`src/rtl/midi_rx_parser.sv`:
```
// MIDI IN receiver and message assembler.
// Oversamples the raw MIDI line in the clk domain, deframes 8N1 bytes and
// builds channel / system-common messages with running status. Real-time
// bytes bypass the message assembler entirely.
//
// Receiver FSM
//   state | meaning
//   BREAK | line not yet seen high (after reset or framing error)
//   IDLE  | line high, waiting for a start-bit falling edge
//   START | validating the start bit at its midpoint
//   DATA  | sampling 8 data bits mid-bit, LSB first
//   STOP  | sampling the stop bit; high accepts the byte
module midi_rx_parser #(
    parameter int CLKS_PER_BIT = 3200,
    parameter int SYNC_STAGES  = 2
) (
    input  logic       clk,
    input  logic       rst,
    input  logic       midi_rx,
    output logic       msg_valid,
    output logic [7:0] msg_status,
    output logic [7:0] msg_data1,
    output logic [7:0] msg_data2,
    output logic [1:0] msg_len,
    output logic       rt_valid,
    output logic [7:0] rt_byte,
    output logic       frame_err,
    output logic       busy
);

    localparam int CW = $clog2(CLKS_PER_BIT);
    localparam logic [CW-1:0] CNT_LAST  = CW'(CLKS_PER_BIT - 1);
    localparam logic [CW-1:0] HALF_LAST = CW'(CLKS_PER_BIT / 2 - 1);

    typedef enum logic [2:0] {
        S_BREAK,
        S_IDLE,
        S_START,
        S_DATA,
        S_STOP
    } rx_state_t;

    rx_state_t state_q, state_d;

    logic [SYNC_STAGES-1:0] sync_q;
    logic                   rx_s;
    logic [CW-1:0]          cnt_q;
    logic [2:0]             bit_idx_q;
    logic [7:0]             shift_q;
    logic                   cnt_clr, bit_take, stop_ok, stop_bad;
    logic                   byte_stb_q, ferr_stb_q, busy_q;

    // Parser context: the status currently accepting data bytes.
    logic [7:0] cur_status_q;
    logic [1:0] cur_need_q;
    logic       cur_active_q;
    logic       cur_chan_q;
    logic       have_d1_q;
    logic [7:0] cur_d1_q;

    logic [1:0] dec_need;
    logic       dec_open;
    logic       dec_chan;

    assign rx_s = sync_q[SYNC_STAGES-1];
    assign busy = busy_q;

    // Synchroniser for the asynchronous line; resets to the idle (high) level.
    always_ff @(posedge clk or negedge rst) begin
        if (!rst) sync_q <= '1;
        else      sync_q <= {sync_q[SYNC_STAGES-2:0], midi_rx};
    end

    // Receiver state register plus registered busy that mirrors it.
    always_ff @(posedge clk or negedge rst) begin
        if (!rst) begin
            state_q <= S_BREAK;
            busy_q  <= 1'b0;
        end else begin
            state_q <= state_d;
            busy_q  <= (state_d != S_IDLE);
        end
    end

    // Receiver next-state and per-cycle control strobes.
    always_comb begin
        state_d  = state_q;
        cnt_clr  = 1'b0;
        bit_take = 1'b0;
        stop_ok  = 1'b0;
        stop_bad = 1'b0;
        case (state_q)
            S_BREAK: begin
                if (rx_s) state_d = S_IDLE;
            end
            S_IDLE: begin
                cnt_clr = 1'b1;
                if (!rx_s) state_d = S_START;
            end
            S_START: begin
                if (cnt_q == HALF_LAST) begin
                    cnt_clr = 1'b1;
                    state_d = rx_s ? S_IDLE : S_DATA;
                end
            end
            S_DATA: begin
                if (cnt_q == CNT_LAST) begin
                    cnt_clr  = 1'b1;
                    bit_take = 1'b1;
                    if (bit_idx_q == 3'd7) state_d = S_STOP;
                end
            end
            S_STOP: begin
                if (cnt_q == CNT_LAST) begin
                    cnt_clr = 1'b1;
                    if (rx_s) begin
                        stop_ok = 1'b1;
                        state_d = S_IDLE;
                    end else begin
                        stop_bad = 1'b1;
                        state_d  = S_BREAK;
                    end
                end
            end
            default: state_d = S_BREAK;
        endcase
    end

    // Bit-period counter, bit index, shift register and byte-level strobes.
    always_ff @(posedge clk or negedge rst) begin
        if (!rst) begin
            cnt_q      <= '0;
            bit_idx_q  <= 3'd0;
            shift_q    <= 8'h00;
            byte_stb_q <= 1'b0;
            ferr_stb_q <= 1'b0;
        end else begin
            cnt_q      <= cnt_clr ? '0 : cnt_q + CW'(1);
            if (state_q != S_DATA) bit_idx_q <= 3'd0;
            else if (bit_take)     bit_idx_q <= bit_idx_q + 3'd1;
            if (bit_take) shift_q <= {rx_s, shift_q[7:1]};
            byte_stb_q <= stop_ok;
            ferr_stb_q <= stop_bad;
        end
    end

    // Status decode: how many data bytes follow, and whether it is running status.
    always_comb begin
        dec_need = 2'd0;
        dec_open = 1'b0;
        dec_chan = 1'b0;
        if (shift_q < 8'hF0) begin
            dec_chan = 1'b1;
            dec_open = 1'b1;
            dec_need = (shift_q[7:4] == 4'hC || shift_q[7:4] == 4'hD) ? 2'd1 : 2'd2;
        end else begin
            case (shift_q)
                8'hF1, 8'hF3: begin dec_need = 2'd1; dec_open = 1'b1; end
                8'hF2:        begin dec_need = 2'd2; dec_open = 1'b1; end
                default:      ;
            endcase
        end
    end

    // Message assembly. F0 and other data-less statuses close the data slot,
    // so sysex payload and orphan data bytes fall through and are dropped.
    always_ff @(posedge clk or negedge rst) begin
        if (!rst) begin
            msg_valid    <= 1'b0;
            msg_status   <= 8'h00;
            msg_data1    <= 8'h00;
            msg_data2    <= 8'h00;
            msg_len      <= 2'd0;
            rt_valid     <= 1'b0;
            rt_byte      <= 8'h00;
            frame_err    <= 1'b0;
            cur_status_q <= 8'h00;
            cur_need_q   <= 2'd0;
            cur_active_q <= 1'b0;
            cur_chan_q   <= 1'b0;
            have_d1_q    <= 1'b0;
            cur_d1_q     <= 8'h00;
        end else begin
            msg_valid <= 1'b0;
            rt_valid  <= 1'b0;
            frame_err <= ferr_stb_q;
            if (byte_stb_q) begin
                if (shift_q >= 8'hF8) begin
                    rt_valid <= 1'b1;
                    rt_byte  <= shift_q;
                end else if (shift_q[7]) begin
                    cur_status_q <= shift_q;
                    cur_need_q   <= dec_need;
                    cur_active_q <= dec_open;
                    cur_chan_q   <= dec_chan;
                    have_d1_q    <= 1'b0;
                    if (shift_q == 8'hF6) begin
                        msg_valid  <= 1'b1;
                        msg_status <= shift_q;
                        msg_data1  <= 8'h00;
                        msg_data2  <= 8'h00;
                        msg_len    <= 2'd1;
                    end
                end else if (cur_active_q) begin
                    if (!have_d1_q && cur_need_q == 2'd1) begin
                        msg_valid    <= 1'b1;
                        msg_status   <= cur_status_q;
                        msg_data1    <= shift_q;
                        msg_data2    <= 8'h00;
                        msg_len      <= 2'd2;
                        cur_active_q <= cur_chan_q;
                    end else if (!have_d1_q) begin
                        cur_d1_q  <= shift_q;
                        have_d1_q <= 1'b1;
                    end else begin
                        msg_valid    <= 1'b1;
                        msg_status   <= cur_status_q;
                        msg_data1    <= cur_d1_q;
                        msg_data2    <= shift_q;
                        msg_len      <= 2'd3;
                        have_d1_q    <= 1'b0;
                        cur_active_q <= cur_chan_q;
                    end
                end
            end
        end
    end

endmodule

```
`config.mk`:
```
export PLATFORM = ihp-sg13g2
export DESIGN_NAME = midi_rx_parser
export DESIGN_NICKNAME = d
export VERILOG_FILES = /design/src/rtl/midi_rx_parser.sv
export SDC_FILE = /design/constraint.sdc
export NUM_CORES = 1
export LEC_CHECK = 0
export BUFFER_PORTS_ARGS = -buffer_cell sg13g2_buf_2
export CAP_MARGIN = 15
export CORE_ASPECT_RATIO = 2
export CORE_UTILIZATION = 52
export DETAILED_ROUTE_END_ITERATION = 8
export PLACE_DENSITY_LB_ADDON = 0.08
export SLEW_MARGIN = 25
export SYNTH_ARGS = -nofsm -noshare
export SYNTH_HDL_FRONTEND = slang
export SYNTH_SLANG_ARGS = --single-unit
```
`constraint.sdc`:
```
create_clock -name clk -period 1.35 [get_ports clk]
set_clock_uncertainty 0.1 [all_clocks]
set_input_delay 0.0675 -clock clk [delete_from_list [all_inputs] [get_ports clk]]
set_output_delay 0.0675 -clock clk [all_outputs]
set_load 0.1 [all_outputs]
```
==> impl_metrics.json, run 1 <==
{
  "die_x_um": 117,
  "crit_arrival_ps": 1360,
  "diodes": 0,
  "wirelength_um": 12000,
  "worstSetupPathDepth": 7,
  "p_switching_w": 0.00108,
  "yosysWarnings": 1,
  "synthTopCellsByCount": "dfrbpq_1, nor2_1, o21ai_1",
  "syn2layout_area_growth_pct": 21.1,
  "root_buffer": "buf_8",
  "syn_inst": 356,
  "grt_pass1_vias": 2800,
  "dieArea_mm2": 0.0233,
  "clk_latency_ps": 300,
  "cp-start-kind": "flop",
  "ant_nets": 0,
  "dpl_cell_area_mm2": 0.00754,
  "drive_gt1_share_pct": 18.3,
  "drv_slew": 0,
  "place.gp.congestion": 0.474,
  "max_freq_ghz": 0.772,
  "finalHoldViolCount": 0,
  "initial_utilization_pct": 53.9,
  "yosys.area.top_type": "dfrbpq_1",
  "worstHoldStart": "sync_q[0]",
  "synth.distinct_cells": 33,
  "vdd_drop_max_uv": 6970,
  "leakage_nw": 334,
  "drt_iter0_markers": 133,
  "grt_max_degree": 17,
  "fin_area_mm2": 0.00846,
  "grt_use_total_pct": 7.59,
  "io_pins": 41,
  "crit_required_ps": 1410,
  "synth_top_cells_by_area": "dfrbpq_1, mux2_1, nor2_1",
  "crit_buf_inv": 2,
  "drt_first_pass_iters": 5,
  "slowest_stage": "dfrbpq_1",
  "setup_viol_count_final": 0,
  "combinationalPowerShare_pct": 6.1,
  "cp_cell_sequence": "nor2b_1 > nand4_1 > a22oi_1 > buf_2 > buf_2 > nand3_1 > o21ai_1",
  "synth-main-ff-cell": "dfrbpq_1",
  "via_count": 2854,
  "netSwitchingFraction_pct": 16.4,
  "power.share.sequential_pct": 54.8,
  "yosysMostFrequentCell": "dfrbpq_1",
  "cp_max_fo": 8,
  "antenna_found_initial": 0,
  "layout.nets": 476,
  "tap_cells": 0,
  "die_y_um": 199,
  "drcViolationCount": 0,
  "path_common_cell": "buf_2",
  "worstReg2RegStart": "shift_q[1]",
  "drv_fanout": 1,
  "path_class": "reg -> reg",
  "finalCritPeriodShare_pct": 96.0,
  "synth-seq-cells": 86,
  "status": "finished with violations",
  "path_delay_family": "simple AND/OR/NAND/NOR gates",
  "max_cap_violations": 0,
  "seq_area_frac_synth_pct": 60.3,
  "grt_overflow": 0,
  "grt_pass1_wl_um": 19100,
  "fill_cells": 652,
  "slew_headroom_pct": 89.7,
  "p_int_w": 0.00554,
  "clock_sinks": 86,
  "synth.top_cell.area_share_pct": 60.3,
  "rr_worst_depth": 7,
  "wire_per_inst_um": 24.9,
  "syn_area_mm2": 0.00698,
  "h-tree-depth": 4,
  "synth.avg_cell_area_um2": 19.6,
  "power-per-cell-area_mw_per_mm2": 783,
  "tritoncts": "done",
  "crit_start": "shift_q[1]",
  "num_rows": 42,
  "whs_ps": 86.5,
  "cts_inserted_buffers": 17,
  "cts_max_path_buffers": 2,
  "p_clk_share_pct": 39.1,
  "avgViaCountPerCell": 5.93,
  "min_period_ps": 1300,
  "holdPathStages": 0,
  "hold_class": "reg -> reg",
  "dp_hpwl_um": 9220,
  "violations": "max-fanout violations",
  "portBuffers": 38,
  "fp.coreArea_mm2": 0.0130,
  "cp-end-kind": "flop",
  "tightest_slew_ps": 259,
  "cpPeakStageDelay_ps": 180,
  "cts.clk_slew.worst_paths_ps": 30
}
[registers in the layout (all words and copies together) (netlist names), 7 cells and up]
signal / cells
shift_q: 8
cur_status_q: 8
msg_data1: 7
msg_status: 8
cnt_q: 12
rt_byte: 8
msg_data2: 7
cur_d1_q: 7
[worst register-to-register path: cells and delay by family (launching register included)]
family / cells / stage delay [ps]
compound gates: 2 / 210
buf+inv: 2 / 250
flops: 1 / 180
simple gates: 3 / 430
[placed cells by master, fill, tap and decap left out, types with 3 or more instances in the layout]
cell type / instances
a22oi_1: 9
mux2_1: 16
nand3_1: 26
xnor2_1: 6
buf_2: 52
buf_4: 4
and2_1: 6
a21o_1: 3
xor2_1: 8
nand4_1: 8
nor2_2: 4
nand2_1: 20
inv_1: 34
nor2b_1: 4
a21oi_1: 18
o21ai_1: 27
dfrbpq_1: 84
nor3_1: 6
nand2b_1: 11
nor2_1: 37
buf_1: 59
buf_16: 16
mux2_2: 3
[layer usage]
metal	vias to the layer above	track usage, %	share of wire (%)	routed length, um
Metal1	1508	-	-	-
Metal2	1269	24.0	64	7620
Metal3	77	8.33	31	3760
Metal4	0	0.226	4.9	590
Metal5	-	0	0	0
[power by group through the flow]
stage                     Clock (W)  Combinational (W)  Sequential, W
after floorplan                   0           0.000187        0.00370
after global placement            0           0.000381        0.00366
after detailed placement          0           0.000392        0.00366
after CTS                   0.00262           0.000400        0.00363
after global routing        0.00274           0.000452        0.00363
final                       0.00259           0.000406        0.00363
[cell type report]
cell class / instances / area, um2 / area share (%)
clock inverters: 10 / 54.4 / 0.644
tie cells: 2 / 14.5 / 0.172
repair buffers: 118 / 1010 / 12.0
multi-input cells: 223 / 2270 / 26.8
inverters: 25 / 138 / 1.63
flip-flops and latches: 86 / 4220 / 49.9
clock buffers: 17 / 749 / 8.86
[cell families after synthesis]
family                    after synthesis  synth area share [%]
AOI/OAI and AO/OA                      57                  7.79
and+or+nand+nor                       133                  16.5
muxes                                  19                  5.02
buffers and inverters                  46                  7.38
DFF                                    86                  60.3
other                                   1                 0.104
xor gates and xnor gates               14                  2.91
[final timing paths]
path / to / slack, ps
max reg2reg: msg_data2[0] / 50
min in group asynchronous: bit_idx_q[1] / 230
min: sync_q[1] / 90
min reg2reg: sync_q[1] / 90
max: msg_data2[0] / 50
max in group asynchronous: cur_status_q[1] / 260
[timing repair]
item | 4_1_cts | 5_1_grt
setup endpoints to repair | 0 | 42
gates resized for setup | 0 | 16
hold buffers | 2 | 0
hold endpoints to repair | 3 | 0
setup buffers | 0 | 4
[metrics by stage]
stage | instances | total power [W] | worst slack [ps] | utilization (%) | setup TNS [ps]
final | 481 | 0.00662 | 54.2 | 65.3 | 0
after CTS | 477 | 0.00665 | 17.6 | 64.7 | 0
after floorplan | 357 | 0.00388 | 63.7 | - | 0
after detailed placement | 448 | 0.00405 | 24.9 | 58.2 | 0
after global routing | 481 | 0.00682 | -34.4 | 65.3 | -44.5
after global placement | 447 | 0.00404 | 74.6 | 58.2 | 0
Power figures use the tool's default switching activity.
==> inputs of run 2 (changes only) <==
--- a/config.mk
+++ b/config.mk
@@ -10,3 +10,3 @@
 export CORE_ASPECT_RATIO = 2
-export CORE_UTILIZATION = 52
+export CORE_UTILIZATION = 45
 export DETAILED_ROUTE_END_ITERATION = 8
==> constraint.sdc (replaced) <==
create_clock -name clk -period 1.35 [get_ports clk]
set_clock_uncertainty 0.1 [all_clocks]
set_input_delay 0.2025 -clock clk [delete_from_list [all_inputs] [get_ports clk]]
set_output_delay 0.2025 -clock clk [all_outputs]
set_load 0.1 [all_outputs]
==> run 2 against run 1 <==
Against the previous run:
- the flow still finishes with violations (max-fanout violations)
- register-to-register slack got worse by 30 ps
- power decreased by 0.32%
- clock power about the same
- die area increased by 12%
- sequential share of layout area decreased by 0.83 points
- non-clock buffer count increased by 1
- via count decreased by 2.9%
- hold slack got worse by 29 ps
- critical endpoint is now shift_q[1]
- largest cell class unchanged
==> impl_metrics.json, run 2 (synthesis gave the netlist of run 1 again) <==
{
  "status": "finished with violations",
  "violations": "max-fanout violations",
  "worstReg2RegStart": "cnt_q[0]",
  "drive_gt1_share_pct": 19.1,
  "ff2ff_setup_slack_ps": 30,
  "hold_class": "in -> async",
  "drt_first_pass_iters": 4,
  "diodes": 0,
  "layout.nets": 477,
  "max_freq_ghz": 0.756,
  "slowest_stage": "nand4_1",
  "grt_pass1_wl_um": 18500,
  "post-place-ws_ps": -31.7,
  "min_period_ps": 1320,
  "crit_required_ps": 1420,
  "place.gp.congestion": 0.486,
  "layout_commonest_cell": "dfrbpq_1",
  "via_count": 2772,
  "rsz0062_at_grt": "yes",
  "path_class": "reg -> reg",
  "grt_pass1_vias": 2848,
  "leakage_nw": 463,
  "largest-register": "cnt_q",
  "drcViolationCount": 0,
  "avgViaCountPerCell": 5.75,
  "tap_cells": 0,
  "r2r_end": "shift_q[1]",
  "final_cell_mix": "dfrbpq_1, buf_1, buf_2, nor2_1, inv_1",
  "h-tree-depth": 4,
  "initial_utilization_pct": 46.0,
  "cts_max_path_buffers": 2,
  "cp_max_fo": 5,
  "fp.coreArea_mm2": 0.0152,
  "wl_metal4_um": 339,
  "rr_worst_depth": 7,
  "drv_fanout": 1,
  "drv_slew": 0,
  "setup_viol_count_final": 0,
  "root_buffer": "buf_8",
  "die_y_um": 211,
  "max_cap_violations": 0,
  "cpPeakStageDelay_ps": 200,
  "ant_nets": 0,
  "crit_start": "cnt_q[0]",
  "grt_max_degree": 17,
  "setup_ws_ps": 27.9,
  "tritoncts": "done",
  "cp-end-kind": "flop",
  "dieArea_mm2": 0.0260,
  "metal3_length_um": 4130,
  "largest_reg_flops": 12,
  "whs_ps": 57.7,
  "finalHoldViolCount": 0,
  "cp-start-kind": "flop",
  "finalCritPeriodShare_pct": 97.9,
  "path_delay_family": "simple AND/OR/NAND/NOR gates",
  "syn2layout_area_growth_pct": 23.2,
  "cts.clk_slew.worst_paths_ps": 30,
  "io_pins": 41,
  "portBuffers": 38,
  "dp_hpwl_um": 8860,
  "antenna_found_initial": 0,
  "clk_latency_ps": 300,
  "tightest_slew_ps": 294,
  "grt_overflow": 0,
  "die_x_um": 123,
  "grt_use_total_pct": 6.55,
  "power-per-cell-area_mw_per_mm2": 767,
  "clock_sinks": 86,
  "crit_arrival_ps": 1400,
  "wirelength_um": 11700,
  "drt_iter0_markers": 128,
  "slew_headroom_pct": 88.3,
  "num_rows": 46,
  "wire_per_inst_um": 24.3,
  "wl_metal2_um": 7230,
  "crit_buf_inv": 3,
  "vdd_drop_max_uv": 6660,
  "cts_inserted_buffers": 17,
  "cp_cell_sequence": "nand4_1 > buf_4 > nor2_2 > buf_8 > nand3_1 > buf_2 > mux2_1"
}
## run 2: cell types whose count changed in the layout (fill, tap and decap cells not counted)
cell / before / now
nor2_1: 37 / 39
dfrbpq_2: 2 / 3
nand2_2: 1 / 2
nor2_2: 4 / 2
nor2b_2: 1 / 0
buf_8: 2 / 12
buf_2: 52 / 47
nor2b_1: 4 / 5
dfrbpq_1: 84 / 83
nand2_1: 20 / 19
dlygate4sd3_1: 2 / 1
buf_1: 59 / 56
## run 2: where the power goes
part	switching, W	internal (W)
combinational	0.000239	0.000148
clock	0.000788	0.00179
sequential	0.0000397	0.00359
total	0.00107	0.00553
## run 2: per-layer routing
layer | vias up | part of all wire [%] | global-route usage [%]
Metal1 | 1524 | - | -
Metal2 | 1210 | 62 | 19.3
Metal3 | 38 | 35 | 8.21
Metal4 | 0 | 2.9 | 0.162
Metal5 | - | 0 | 0
## run 2: layout make-up
cell class                      instances  area [um2]
Fill cell                             852        6590
Clock buffer                           17         749
Inverter                               25         138
Clock inverter                         10        54.4
Multi-Input combinational cell        223        2260
Timing Repair Buffer                  119        1170
Tie cell                                2        14.5
Sequential cell                        86        4220
## run 2: how the worst max path moves through the flow
| stage | slack [ps] | to | depth (start not counted) |
|---|---|---|---|
| global placement | -40 | shift_q[6] | 7 |
| floorplan | 60 | msg_data2[4] | 8 |
| CTS | 0.5 | shift_q[1] | 7 |
| global route | -60 | shift_q[1] | 7 |
| finish | 30 | shift_q[1] | 7 |
| detailed placement | -30 | cnt_q[11] | 8 |
## run 2: stage by stage
| step | power [W] | area (um2) | utilization, % | setup TNS [ps] | instances |
|---|---|---|---|---|---|
| detailed placement | 0.00403 | 7570 | 49.9 | -200 | 443 |
| finish | 0.00660 | 8600 | 56.6 | 0 | 482 |
| global placement | 0.00403 | 7570 | 49.9 | -261 | 443 |
| floorplan | 0.00388 | 6990 | - | 0 | 357 |
| CTS | 0.00664 | 8420 | 55.4 | 0 | 472 |
| global route | 0.00679 | 8600 | 56.6 | -499 | 482 |
## run 2: timing repair
item	in CTS	in global routing
endpoints found under the setup margin	23	46
pin swaps	5	11
resized for setup	4	19
hold buffers	1	0
setup buffers	1	10
hold endpoints to repair	1	0
==> inputs of run 3 (changes only) <==
Settings changed: CORE_ASPECT_RATIO 2 to 0.6, REMOVE_ABC_BUFFERS set to 1.
==> run 3 against run 2 <==
Against the previous run:
- the flow still finishes with violations (max-fanout violations)
- via count is 0.90% higher
- first-iteration DRC count down 14%
- hold slack better by 34 ps
- non-clock buffer count fell by 4
- critical path type unchanged
- largest power group unchanged
==> impl_metrics.json, run 3 (synthesis gave the netlist of run 1 again) <==
{
  "status": "finished with violations",
  "violations": "max-fanout violations",
  "drt_iter0_markers": 110,
  "largest_reg_flops": 12,
  "cp_max_fo": 7,
  "avgViaCountPerCell": 5.85,
  "grt_use_total_pct": 6.70,
  "crit_arrival_ps": 1380,
  "wirelength_um": 12100,
  "die_x_um": 196,
  "p_total_w": 0.00662,
  "cp_cell_sequence": "and4_1 > nand4_1 > a22oi_1 > buf_8 > buf_1 > mux2_2",
  "dpl.cell_count": 444,
  "drv_fanout": 1,
  "drcViolationCount": 0,
  "worstReg2RegStart": "shift_q[5]",
  "cp-end-kind": "flop",
  "ff2ff_setup_slack_ps": 40,
  "cts_max_path_buffers": 2,
  "antenna_found_initial": 0,
  "via_count": 2797,
  "grt_pass1_vias": 3075,
  "largest-register": "cnt_q",
  "drv_slew": 0,
  "layout_commonest_cell": "dfrbpq_1",
  "crit_start": "shift_q[5]",
  "wl_metal2_um": 5510,
  "cts.clk_slew.worst_paths_ps": 30,
  "hold_class": "reg -> reg",
  "portBuffers": 38,
  "setup_ws_ps": 43.7,
  "tightest_slew_ps": 234,
  "final_cell_mix": "dfrbpq_1, buf_1, buf_2, nor2_1, inv_1",
  "layout.nets": 473,
  "leakage_nw": 470,
  "dp_hpwl_um": 9050,
  "vdd_drop_max_uv": 6960,
  "io_pins": 41,
  "place.gp.congestion": 0.474,
  "drt_first_pass_iters": 4,
  "tritoncts": "done",
  "die_y_um": 131,
  "slowest_stage": "dfrbpq_1",
  "setup_tns_ps": 0,
  "post-place-ws_ps": 27.4,
  "dieArea_mm2": 0.0257,
  "ant_nets": 0,
  "fp.coreArea_mm2": 0.0152,
  "diodes": 0,
  "stdcell_count": 478,
  "grt_overflow": 0,
  "initial_utilization_pct": 46.1,
  "grt_pass1_wl_um": 19400,
  "metal3_length_um": 6450,
  "root_buffer": "buf_8",
  "wire_per_inst_um": 25.3,
  "finalCritPeriodShare_pct": 96.8,
  "finalHoldViolCount": 0,
  "worstHoldStart": "sync_q[0]",
  "clk_latency_ps": 290,
  "grt_max_degree": 17,
  "path_class": "reg -> reg",
  "num_rows": 25,
  "rsz0062_at_grt": "no",
  "fin_area_mm2": 0.00850,
  "cts_inserted_buffers": 17,
  "crit_required_ps": 1420,
  "syn2layout_area_growth_pct": 21.8,
  "max_cap_violations": 0,
  "dpl_cell_area_mm2": 0.00761,
  "max_freq_ghz": 0.766,
  "setup_viol_count_final": 0,
  "clock_sinks": 86,
  "slew_headroom_pct": 90.7,
  "min_period_ps": 1310,
  "tap_cells": 0,
  "wl_metal4_um": 131,
  "h-tree-depth": 4,
  "power-per-cell-area_mw_per_mm2": 779,
  "drive_gt1_share_pct": 18.4,
  "cp-start-kind": "flop",
  "cpPeakStageDelay_ps": 200
}
-- run 3: changes by cell type in the layout (fill, tap and decap cells not counted), moves of 2 or more --
cell	delta
dfrbpq_2	-2
buf_1	-2
buf_2	+3
buf_8	-4
dfrbpq_1	+2
-- run 3: layout make-up --
| cell class | instances | area [um2] |
|---|---|---|
| clock buffer | 17 | 749 |
| multi-input combinational | 223 | 2260 |
| fill | 824 | 6650 |
| timing repair buffer | 115 | 1070 |
| tie | 2 | 14.5 |
| sequential | 86 | 4210 |
| clock inverter | 10 | 54.4 |
| inverter | 25 | 138 |
-- run 3: worst paths after layout --
kind                       cells past startpoint              end
max                                            6       msg_len[1]
max in group asynchronous                      3    msg_status[4]
min in group asynchronous                      2  cur_status_q[0]
min                                            0        sync_q[1]
min reg2reg                                    0        sync_q[1]
max reg2reg                                    6       msg_len[1]
-- run 3: worst max-delay path, delay by kind of cell (launching register included) --
kind / cells / cell delay (ps)
buffers and inverters: 2 / 210
AOI/OAI and AO/OA: 1 / 180
muxes: 1 / 170
DFF: 1 / 200
and+or+nand+nor: 2 / 320
-- run 3: report_power, final --
part	internal (W)	switching (W)
Sequential	0.00359	0.0000426
Combinational	0.000151	0.000243
Clock	0.00179	0.000805
-- run 3: metrics by stage --
step           util, %  hold slack (ps)
2_1_floorplan        -             83.6
5_1_grt           56.1             98.2
3_5_place_dp      50.3             84.8
4_1_cts           55.7             92.5
6_report          56.1             91.7
3_3_place_gp      50.3             84.3
-- run 3: repair_timing --
action | in CTS | in global routing
hold buffers | 1 | 0
endpoints found under the setup margin | 0 | 22
hold endpoints to repair | 1 | 0
setup buffers | 0 | 6
resized for setup | 0 | 7
-- run 3: per-layer routing --
metal	track usage [%]	share of wire [%]	vias up
Metal5	0	0	-
Metal3	12.8	53	27
Metal1	-	-	1497
Metal2	14.0	46	1273
Metal4	0	1.1	0
